===== src/rtl/accum_adder.sv =====
// Purpose : registered add/sub/accumulate unit with per-result carry/borrow and sticky carry/overflow latches.
// Latency : 1 cycle from accept (in_valid && in_ready) to sum/carry with out_valid.
// Backpr. : single-entry output register; in_ready = !clear && (!out_valid || out_ready), result held while stalled.
//
// Ports:
//   iCE_CLK, reset_n        clock, asynchronous active-low reset
//   clear                   synchronous clear of accumulator, latches and output register
//   in_valid/in_ready       operation handshake; in_a, in_b operands; mode 00 A+B, 01 A-B, 10 ACC+A, 11 ACC-A
//   out_valid/out_ready     result handshake; sum, carry are the registered result
//   carry_latch             sticky carry/borrow since clear/reset
//   overflow_latch          sticky signed overflow since clear/reset
module accum_adder #(
   parameter int WIDTH    = 8,
   parameter bit SATURATE = 1'b0
) (
   input  logic             iCE_CLK,
   input  logic             reset_n,
   input  logic             clear,
   input  logic             in_valid,
   output logic             in_ready,
   input  logic [WIDTH-1:0] in_a,
   input  logic [WIDTH-1:0] in_b,
   input  logic [1:0]       mode,
   output logic             out_valid,
   input  logic             out_ready,
   output logic [WIDTH-1:0] sum,
   output logic             carry,
   output logic             carry_latch,
   output logic             overflow_latch
);

   logic [WIDTH-1:0] r_acc;
   logic [WIDTH-1:0] r_sum;
   logic             r_carry;
   logic             r_out_valid;
   logic             r_carry_latch;
   logic             r_ovf_latch;

   logic             w_sub;
   logic             w_accept;
   logic [WIDTH-1:0] w_x;
   logic [WIDTH-1:0] w_y;
   logic [WIDTH-1:0] w_y_eff;
   logic [WIDTH:0]   w_raw;
   logic             w_cy;
   logic             w_ovf;
   logic [WIDTH-1:0] w_res;

   // reset_n gates in_ready so nothing is offered as acceptable while in reset.
   assign in_ready = reset_n && !clear && (!r_out_valid || out_ready);
   assign w_accept = in_valid && in_ready;

   always_comb begin
      w_sub   = mode[0];
      w_x     = mode[1] ? r_acc : in_a;
      w_y     = mode[1] ? in_a  : in_b;
      // Subtraction as X + ~Y + 1 so one adder serves both operations.
      w_y_eff = w_sub ? ~w_y : w_y;
      w_raw   = {1'b0, w_x} + {1'b0, w_y_eff} + {{WIDTH{1'b0}}, w_sub};
      // Carry-out of X + ~Y + 1 is the inverse of borrow.
      w_cy    = w_raw[WIDTH] ^ w_sub;
      w_ovf   = (w_x[WIDTH-1] == w_y_eff[WIDTH-1]) && (w_raw[WIDTH-1] != w_x[WIDTH-1]);
      w_res   = w_raw[WIDTH-1:0];
      if (SATURATE && w_cy) begin
         w_res = w_sub ? {WIDTH{1'b0}} : {WIDTH{1'b1}};
      end
   end

   always_ff @(posedge iCE_CLK or negedge reset_n) begin
      if (!reset_n) begin
         r_acc         <= '0;
         r_sum         <= '0;
         r_carry       <= 1'b0;
         r_out_valid   <= 1'b0;
         r_carry_latch <= 1'b0;
         r_ovf_latch   <= 1'b0;
      end else if (clear) begin
         r_acc         <= '0;
         r_sum         <= '0;
         r_carry       <= 1'b0;
         r_out_valid   <= 1'b0;
         r_carry_latch <= 1'b0;
         r_ovf_latch   <= 1'b0;
      end else if (w_accept) begin
         // Accumulator follows every accepted result, consumed or not.
         r_acc         <= w_res;
         r_sum         <= w_res;
         r_carry       <= w_cy;
         r_out_valid   <= 1'b1;
         r_carry_latch <= r_carry_latch | w_cy;
         r_ovf_latch   <= r_ovf_latch | w_ovf;
      end else if (out_ready) begin
         r_out_valid   <= 1'b0;
      end
   end

   assign out_valid      = r_out_valid;
   assign sum            = r_sum;
   assign carry          = r_carry;
   assign carry_latch    = r_carry_latch;
   assign overflow_latch = r_ovf_latch;

endmodule


===== config.mk =====
export PLATFORM = asap7
export DESIGN_NAME = accum_adder
export DESIGN_NICKNAME = d
export VERILOG_FILES = /design/src/rtl/accum_adder.sv
export SDC_FILE = /design/constraint.sdc
export NUM_CORES = 1
export LEC_CHECK = 0
export ABC_AREA = 1
export BUFFER_PORTS_ARGS = -buffer_cell BUFx2_ASAP7_75t_R
export CORE_ASPECT_RATIO = 1.5
export CORE_MARGIN = 1.2
export CORE_UTILIZATION = 63
export CORNER = BC
export CTS_BUF_LIST = BUFx8_ASAP7_75t_R
export DETAILED_ROUTE_END_ITERATION = 10
export PLACE_DENSITY = 0.89
export SLEW_MARGIN = 20
export SYNTH_ARGS = -nofsm -noshare
export SYNTH_HDL_FRONTEND = slang
export SYNTH_SLANG_ARGS = --single-unit
export TNS_END_PERCENT = 30

===== constraint.sdc =====
# times in ps, capacitances in fF
create_clock -name iCE_CLK -period 450 [get_ports iCE_CLK]
set_clock_uncertainty 10 [all_clocks]
set_input_delay 67.5 -clock iCE_CLK [delete_from_list [all_inputs] [get_ports iCE_CLK]]
set_output_delay 67.5 -clock iCE_CLK [all_outputs]
set_load 5 [all_outputs]

==> qor.yml, run 1 <==
outcome:
  outcome: "completed"
route:
  ant_nets: 0
  drt-initial-drc-count: 11
  via_count: 1923
  route.detailed.drc: 0
  routed_wl_um: 440
  dr.pass1.iters: 3
  vias_per_cell: 6.01
  wire_per_inst_um: 1.38
sta:
  hold_slack_ps: 28.4
  slew_headroom_pct: 77.8
  finalCritPeriodShare_pct: 64.9
  fin_setup_tns_ps: 0
  worstMarginPinSlew_ps: 70.9
  finalHoldViolations: 0
  fin_crit_ps: 292
  finalSetupViolations: 0
  rsz0062_at_grt: "no"
  fmax_mhz: 3430
  maxSlewViolCount: 0
cells_and_area:
  drive_above_1_share_pct: 22.6
  nFillCells: 194
  diodes: 0
  syn2layout_area_growth_pct: 15.4
  nNetsFinal: 292
  layout_common_cells: "INVx1, NAND2x1, BUFx2"
  layout_commonest_cell: "INVx1"
setup_path:
  worstPathRequired_ps: 458
  cp-start-kind: "primary input"
  crit_slowest_cell: "BUFx3"
  worstPathMaxFanout: 22
  worstPathCellList: "BUFx2, BUFx3, OR2x4, AOI21x1, OAI21x1, NAND2x1, INVx1, NAND3x1, OAI21x1, AND2x4, OAI21x1"
  worstReg2RegStart: "sum[0]$_DFFE_PN0P_"
  crit_type: "in -> reg"
  max_stage_delay_ps: 39
  crit_buf_inv: 3
  reg2regPathDepth: 8
  cp_common_cell: "OAI21x1"
  path_delay_family: "simple AND/OR/NAND/NOR gates"
  arrival_ps: 300
  reg2reg_slack_ps: 236
  end_kind: "flip-flop"
  cp.depth: 11
  r2r-end: "carry$_DFFE_PN0P_"
die:
  dieArea_um2: 76.1
  die_y_um: 10.1
  design.core.area_um2: 37.0
  initial_core_util_pct: 67.4
  die_w_um: 7.54
  num_rows: 27
  ios: 36
logic_synthesis:
  syn_area_um2: 24.9
  synth_cell_types: 30
  synth_cells: 225
  yosys_warnings: 1
  yosysSeqAreaShare_pct: 18.2
  syn_area_per_cell_um2: 0.111
  ys_ff_latch: 12
clock_network:
  cts_buffer_depth: 2
  numCtsBuffers: 3
  cts_resized: 0
  postCtsSetupBuffers: 0
  root_buffer: "BUFx8"
  cts_hold_buf: 0
  clk-insertion-delay-late_ps: 32
  htree_levels: 1
  path_clk_slew_ps: 9
  clkSinkCount: 12
  cts_tree: "built"
power:
  power_density_nw_per_um2: 6220
  ir_drop_mv: 2.10
  leakagePower_uw: 0.0150
grt:
  grt_pass1_vias: 1860
  grt_start_max_net_pins: 23
  grt_use_total_pct: 7.43
  overflow: 0
  grt_pass1_wl_um: 763
placed_design:
  dp_hpwl_um: 373
  place_congestion: 0.505
  port_buffers: 35
hold_path:
  hold_class: "in -> async"
flow_run:
  drv_cap: 0
## layout make-up
class	instances	area (um^2)	area share, %
repair buffers	36	2.64	9.17
flip-flops and latches	12	4.55	15.8
multi-input cells	160	17.0	59.1
well taps	54	1.57	5.47
inverters	43	1.95	6.79
clock buffers	3	0.525	1.82
tie cells	12	0.525	1.82
## per-stage QoR
step | instances | total power [uW] | utilization [%] | worst slack (ps) | instance area (um^2)
global route | 320 | 185 | 77.7 | 147 | 28.8
finish | 320 | 179 | 77.7 | 158 | 28.8
CTS | 320 | 179 | 77.7 | 161 | 28.8
global placement | 317 | 134 | 76.3 | 132 | 28.2
floorplan | 236 | 122 | - | 174 | 25.4
detailed placement | 317 | 135 | 76.3 | 130 | 28.2
## registers in the layout, summed over array words and instances, names as in the netlist
register / flops
out_valid: 1
overflow_latch: 1
sum: 8
carry_latch: 1
carry: 1
## cell usage after synthesis
cell type | number | share of area [%]
INVx1 | 41 | 7.2
OA211x2 | 1 | 0.47
NAND3x1 | 3 | 1.9
AO32x1 | 5 | 2.3
BUFx5 | 1 | 0.47
OAI22x1 | 2 | 1.2
INVx5 | 1 | 0.41
AND3x2 | 1 | 0.41
AND2x2 | 4 | 1.4
NOR2x2 | 1 | 0.58
OAI21x1 | 29 | 14
AND2x4 | 2 | 1.2
NOR3x1 | 1 | 0.64
NAND2x2 | 4 | 2.3
BUFx4f | 2 | 0.94
BUFx2 | 1 | 0.29
NOR2x1 | 23 | 8.1
TIEHIx1 | 1 | 0.18
BUFx6f | 3 | 1.8
AO21x1 | 6 | 2.1
FAx1 | 1 | 0.82
XNOR2x2 | 1 | 0.64
INVx2 | 1 | 0.23
OR2x4 | 1 | 0.47
OR2x2 | 4 | 1.4
NAND2x1 | 37 | 13
DFFASRHQNx1 | 12 | 18
BUFx12f | 2 | 2.1
AND3x1 | 2 | 0.70
AOI21x1 | 32 | 15
## cells by family (layout without fill, tap and decap cells)
| family | Yosys count | count (layout) | synth area share, % |
|---|---|---|---|
| AO/OA/AOI/OAI | 75 | 75 | 34.6 |
| AND/OR/NAND/NOR | 83 | 83 | 32.1 |
| adder cells (fa/ha/maj) | 1 | 1 | 0.819 |
| other | 1 | 12 | 0.175 |
| XOR/XNOR | 1 | 1 | 0.643 |
| buffers and inverters | 52 | 82 | 13.4 |
| flip-flops | 12 | 12 | 18.2 |
## worst max-delay path by stage
stage,from,end,slack (ps)
final,mode[1],carry_latch$_DFFE_PN0P_,158
after global routing,mode[1],overflow_latch$_DFFE_PN0P_,147
after CTS,mode[1],carry_latch$_DFFE_PN0P_,161
after detailed placement,mode[1],carry_latch$_DFFE_PN0P_,130
after global placement,mode[1],carry_latch$_DFFE_PN0P_,132
after floorplan,mode[1],carry$_DFFE_PN0P_,174
## layer usage
layer | GRT usage, % | wire length, um | vias up | part of all wire (%)
M2 | 15.5 | 158 | 1022 | 36
M6 | 0 | 0 | 0 | 0
M3 | 16.2 | 230 | 94 | 52
M5 | 2.72 | 20 | 0 | 4.5
M7 | 0 | 0 | - | 0
M1 | - | - | 785 | -
M4 | 1.34 | 30 | 22 | 6.8
## power breakdown
group	switching, uW	leakage (uW)	internal [uW]
logic	66.0	0.0132	35.2
clock network	13.6	0.000457	30.1
registers	2.82	0.00125	31.1
total	82.5	0.0150	96.4
## worst reg2reg max path, stage delays in order (launching register included)
cell	delay, ps
DFFASRHQNx1	44
AOI21x1	15
OAI21x1	19
FAx1	25
AND3x2	28
OAI21x1	16
OAI21x1	19
OAI21x1	13
OAI21x1	11
Power figures use the tool's default switching activity.
==> inputs of run 2 (changes only) <==
--- a/config.mk
+++ b/config.mk
@@ -5,15 +5,15 @@
 export SDC_FILE = /design/constraint.sdc
 export NUM_CORES = 1
 export LEC_CHECK = 0
-export ABC_AREA = 1
+export ABC_AREA = 0
 export BUFFER_PORTS_ARGS = -buffer_cell BUFx2_ASAP7_75t_R
 export CORE_ASPECT_RATIO = 1.5
 export CORE_MARGIN = 1.2
-export CORE_UTILIZATION = 63
+export CORE_UTILIZATION = 57
 export CORNER = BC
 export CTS_BUF_LIST = BUFx8_ASAP7_75t_R
 export DETAILED_ROUTE_END_ITERATION = 10
-export PLACE_DENSITY = 0.89
+export PLACE_DENSITY = 0.83
 export SLEW_MARGIN = 20
 export SYNTH_ARGS = -nofsm -noshare
 export SYNTH_HDL_FRONTEND = slang
==> constraint.sdc (replaced) <==
# times in ps, capacitances in fF
create_clock -name iCE_CLK -period 270 [get_ports iCE_CLK]
set_clock_uncertainty 10 [all_clocks]
set_input_delay 40.5 -clock iCE_CLK [delete_from_list [all_inputs] [get_ports iCE_CLK]]
set_output_delay 40.5 -clock iCE_CLK [all_outputs]
set_load 5 [all_outputs]
==> qor.yml, run 2 <==
route:
  route.detailed.drc: 0
  vias_per_cell: 6.04
  routed_wl_um: 410
  via_count: 1656
  dr.pass1.iters: 2
  wire_per_inst_um: 1.50
  drt-initial-drc-count: 18
  ant_nets: 0
grt:
  gr-usage-m2_pct: 13.5
  grt_pass1_wl_um: 717
  overflow: 0
  grt_start_max_net_pins: 24
  grt_use_total_pct: 7.41
  busiest_layer: "M3"
  m4_usage_pct: 1.79
  grt_pass1_vias: 1701
  grtUsagem3_pct: 17.3
sta:
  hold_slack_ps: -0.0783
  maxSlewViolCount: 0
  finalHoldViolations: 1
  rsz0062_at_grt: "no"
  finalCritPeriodShare_pct: 88.0
  fin_crit_ps: 238
  fin_setup_tns_ps: 0
  slew_headroom_pct: 87.5
  worstMarginPinSlew_ps: 40.0
  finalSetupViolations: 0
  layout_setup_ws_ps: 32.4
  fmax_mhz: 4210
cells_and_area:
  nNetsFinal: 246
  nFillCells: 205
  fin_util_pct: 72.2
  layout_commonest_cell: "BUFx2"
  diodes: 0
  syn2layout_area_growth_pct: 21.9
  drive_above_1_share_pct: 45.9
  layout_common_cells: "BUFx2, INVx1, XNOR2x2"
  largest_reg_flops: 8
power:
  ir_drop_mv: 7.26
  design_power_total_uw: 298
  power_density_nw_per_um2: 11500
  leakagePower_uw: 0.0156
setup_path:
  reg2reg_slack_ps: 32
  end_kind: "flip-flop"
  crit_type: "reg -> reg"
  r2r-end: "carry_latch$_DFFE_PN0P_"
  reg2regPathDepth: 9
  worstPathMaxFanout: 2
  worstReg2RegStart: "sum[0]$_DFFE_PN0P_"
  crit_slowest_cell: "DFFASRHQNx1"
  cp_common_cell: "AO21x1"
  arrival_ps: 246
  crit_buf_inv: 1
  worstPathCellList: "AND3x1, AO221x1, FAx1, INVx1, AO21x1, AO211x2, AO21x1, NAND3x1, AO32x1"
  max_stage_delay_ps: 44
  cp-start-kind: "flip-flop"
  path_delay_family: "compound AO/OA/AOI/OAI gates"
  worstPathRequired_ps: 279
logic_synthesis:
  synth_cell_types: 32
  synth_top_cell_area_share_pct: 21.4
  synth_top_area_cell: "DFFASRHQNx1"
  synthSimpleGateAreaFrac_pct: 20.5
  synth_comb_area_leader: "compound AO/OA/AOI/OAI gates"
  syn_area_um2: 21.2
  synthTopCellsByArea: "DFFASRHQNx1, XNOR2x2, AO21x1, OA21x2, INVx1"
  ys_ff_latch: 12
  synth_flop_cell: "DFFASRHQNx1"
  synth-xor-area-share_pct: 18.3
  syn_area_per_cell_um2: 0.121
  synth_compound_area_share_pct: 26.3
  yosys_warnings: 1
  async_reset_ff_share_pct: 100
  synth_fa_ha_area_share_pct: 2.82
  synth_cells: 175
  yosysMostFrequentCell: "INVx1"
  yosysSeqAreaShare_pct: 21.4
  ys_top_cells_by_count: "INVx1, XNOR2x2, AO21x1"
clock_network:
  cts_hold_buf: 0
  postCtsSetupBuffers: 0
  cts_buffer_depth: 2
  clk-insertion-delay-late_ps: 32
  path_clk_slew_ps: 8
  cts_resized: 0
  numCtsBuffers: 3
  clkSinkCount: 12
  htree_levels: 1
  root_buffer: "BUFx8"
  cts_tree: "built"
placed_design:
  port_buffers: 35
  dp_slack_ps: 5.98
  dp_hpwl_um: 355
  place_congestion: 0.491
die:
  design.core.area_um2: 35.8
  ios: 36
  dieArea_um2: 72.9
  die_w_um: 7.38
  initial_core_util_pct: 59.2
  num_rows: 27
  die_y_um: 9.87
flow_run:
  drv_cap: 0
outcome:
  violations: "hold timing"
  outcome: "finished, violations left"
hold_path:
  hold_class: "in -> async"
run 2: cell count changes after synthesis, sizes merged, moves of 3 or more:
cell and delta:
OA21 +13, AND2 +8, OAI21 -22, AO21 +10, OR3 +10, MAJ +3
OR2 -4, XOR2 +5, NOR2 -19, AOI21 -31, XNOR2 +18, NAND2 -31
INV -15
run 2: cell type report:
class                           instances  area (um^2)  area share (%)
Clock buffer                            3        0.525            2.03
Inverter                               28         1.24            4.79
Multi-Input combinational cell        125         14.4            55.7
Sequential cell                        12         4.55            17.6
Tap cell                               54         1.57            6.09
Tie cell                               12        0.525            2.03
Timing Repair Buffer                   40         3.05            11.8
run 2: layer usage:
metal	vias up	wire, um
M1	655	-
M2	904	134
M3	76	227
M4	21	28
M5	0	20
M6	0	0
M7	-	0
run 2: power breakdown:
part / internal (uW) / leakage, uW / switching, uW
Combinational: 87.7 / 0.0139 / 81.9
Clock: 50.2 / 0.000457 / 21.5
Sequential: 52.4 / 0.00125 / 4.50
run 2: worst max path at each step:
stage,endpoint,startpoint,cells past startpoint
after floorplan,carry$_DFFE_PN0P_,mode[1],11
after global placement,carry_latch$_DFFE_PN0P_,mode[1],11
after detailed placement,carry_latch$_DFFE_PN0P_,mode[1],11
after CTS,carry_latch$_DFFE_PN0P_,sum[0]$_DFFE_PN0P_,9
after global routing,carry$_DFFE_PN0P_,sum[0]$_DFFE_PN0P_,9
final,carry_latch$_DFFE_PN0P_,sum[0]$_DFFE_PN0P_,9
run 2: logic make-up after synthesis:
| logic type | Yosys count |
|---|---|
| xor+xnor | 24 |
| flops | 12 |
| buf+inv | 37 |
| other cells | 1 |
| fa+ha+maj | 4 |
| compound gates | 50 |
| simple gates | 47 |
run 2: worst register-to-register path, delay by kind of cell (launching register included):
kind	cells	stage delay, ps
DFF	1	44
and+or+nand+nor	2	32
buffers and inverters	1	9
AOI/OAI and AO/OA	5	105
adders and majority gates	1	25
run 2: through the flow:
stage | hold slack (ps) | cells | instance area [um^2]
final | -0.0783 | 274 | 25.9
after global routing | 0.889 | 274 | 25.9
after CTS | 0.526 | 274 | 25.9
after detailed placement | 34.8 | 271 | 25.3
after global placement | 35.0 | 271 | 25.3
after floorplan | 13.6 | 186 | 21.7
==> inputs of run 3 (changes only) <==
--- a/config.mk
+++ b/config.mk
@@ -7,13 +7,13 @@
 export LEC_CHECK = 0
 export ABC_AREA = 0
 export BUFFER_PORTS_ARGS = -buffer_cell BUFx2_ASAP7_75t_R
-export CORE_ASPECT_RATIO = 1.5
+export CORE_ASPECT_RATIO = 0.7
 export CORE_MARGIN = 1.2
 export CORE_UTILIZATION = 57
 export CORNER = BC
 export CTS_BUF_LIST = BUFx8_ASAP7_75t_R
 export DETAILED_ROUTE_END_ITERATION = 10
-export PLACE_DENSITY = 0.83
+export PLACE_DENSITY_LB_ADDON = 0.25
 export SLEW_MARGIN = 20
 export SYNTH_ARGS = -nofsm -noshare
 export SYNTH_HDL_FRONTEND = slang
==> qor.yml, run 3 (synthesis results as in run 2) <==
cells_and_area:
  layout_commonest_cell: "BUFx2"
  largest_reg_flops: 8
  nNetsFinal: 248
  multi_input_area_um2: 14.4
  syn2layout_area_growth_pct: 21.1
  layout_common_cells: "BUFx2, INVx1, XNOR2x2"
  diodes: 0
  drive_above_1_share_pct: 46.6
  fin_util_pct: 73.1
  nFillCells: 178
  seq_area_um2: 4.55
clock_network:
  clkSinkCount: 12
  numCtsBuffers: 3
  path_clk_slew_ps: 9
  cts_buffer_depth: 2
  root_buffer: "BUFx8"
  cts_hold_buf: 0
  clk-insertion-delay-late_ps: 33
  htree_levels: 1
  cts_tree: "built"
  cts_resized: 0
  postCtsSetupBuffers: 0
setup_path:
  cp_common_cell: "AO21x1"
  worstPathMaxFanout: 2
  worstPathCellList: "AND3x1, AO221x1, FAx1, INVx1, AO21x1, AO211x2, AO21x1, NAND3x1, AO32x1"
  crit_type: "reg -> reg"
  cp-start-kind: "flip-flop"
  end_kind: "flip-flop"
  arrival_ps: 247
  crit_slowest_cell: "DFFASRHQNx1"
  worstPathRequired_ps: 279
  max_stage_delay_ps: 43
route:
  route.detailed.drc: 0
  dr.pass1.iters: 3
  wire_per_inst_um: 1.73
  vias_per_cell: 6.58
  ant_nets: 0
  routed_wl_um: 447
  drt-initial-drc-count: 19
  via_count: 1703
die:
  initial_core_util_pct: 60.3
  die_w_um: 9.69
  dieArea_um2: 72.7
  ios: 36
  design.core.area_um2: 35.2
  die_y_um: 7.50
  num_rows: 18
grt:
  grt_use_total_pct: 7.55
  overflow: 0
  grt_start_max_net_pins: 21
  grt_pass1_wl_um: 730
  grt_pass1_vias: 1625
sta:
  fmax_mhz: 4210
  fin_setup_tns_ps: 0
  worstMarginPinSlew_ps: 43.5
  fin_crit_ps: 238
  hold_slack_ps: 1.04
  finalCritPeriodShare_pct: 88.1
  finalHoldViolations: 0
  finalSetupViolations: 0
  slew_headroom_pct: 86.4
  rsz0062_at_grt: "no"
  maxSlewViolCount: 0
placed_design:
  port_buffers: 35
  place_congestion: 0.503
  dp_hpwl_um: 370
power:
  leakagePower_uw: 0.0158
  ir_drop_mv: 3.78
  design_power_total_uw: 321
  power_density_nw_per_um2: 12500
flow_run:
  drv_cap: 0
hold_path:
  hold_class: "in -> async"
outcome:
  outcome: "completed"
## run 3: path summary, 6_finish.rpt
kind | slack, ps | cells past startpoint | to | start
setup / recovery | 32 | 9 | carry_latch$_DFFE_PN0P_ | sum[0]$_DFFE_PN0P_
hold / removal | 1 | 1 | sum[7]$_DFFE_PN0P_ | reset_n
setup reg to reg | 32 | 9 | carry_latch$_DFFE_PN0P_ | sum[0]$_DFFE_PN0P_
hold reg to reg | 37 | 2 | carry$_DFFE_PN0P_ | carry$_DFFE_PN0P_
max in group asynchronous | 239 | 1 | sum[4]$_DFFE_PN0P_ | reset_n
min in group iCE_CLK | 13 | 2 | out_valid$_DFFE_PN0P_ | in_valid
## run 3: metrics by stage
stage | setup WS (ps) | instances | area [um^2]
final | 32.2 | 259 | 25.7
after detailed placement | 3.44 | 255 | 25.0
after CTS | 33.0 | 259 | 25.7
after global placement | 7.58 | 255 | 25.0
after global routing | 24.6 | 259 | 25.7
after floorplan | 21.8 | 186 | 21.7
## run 3: layout make-up
type | instances | share of cell area, %
timing repair buffer | 42 | 12.5
sequential | 12 | 17.7
tap | 36 | 4.09
inverter | 28 | 4.82
multi-input combinational | 125 | 56.1
clock buffer | 4 | 2.72
tie | 12 | 2.04
## run 3: where the power goes
group	total (uW)	internal, uW	leakage [uW]	switching, uW
sequential	56.4	52.3	0.00125	4.14
clock	92.6	66.7	0.000609	25.9
combinational	172	88.5	0.0140	83.3
total	321	207	0.0158	113
## run 3: routing by layer
metal	vias up	GRT usage [%]	routed length (um)
M1	660	-	-
M2	913	15.9	160
M3	102	15.7	215
M4	28	2.29	43
M5	0	2.83	27
M6	0	0	0
M7	-	0	0
## run 3: worst max-delay path, delay by kind of cell (launching register included)
family / cells / cell delay [ps]
AOI/OAI and AO/OA: 5 / 105
adders and majority gates: 1 / 25
buffers and inverters: 1 / 9
DFF: 1 / 43
and+or+nand+nor: 2 / 32
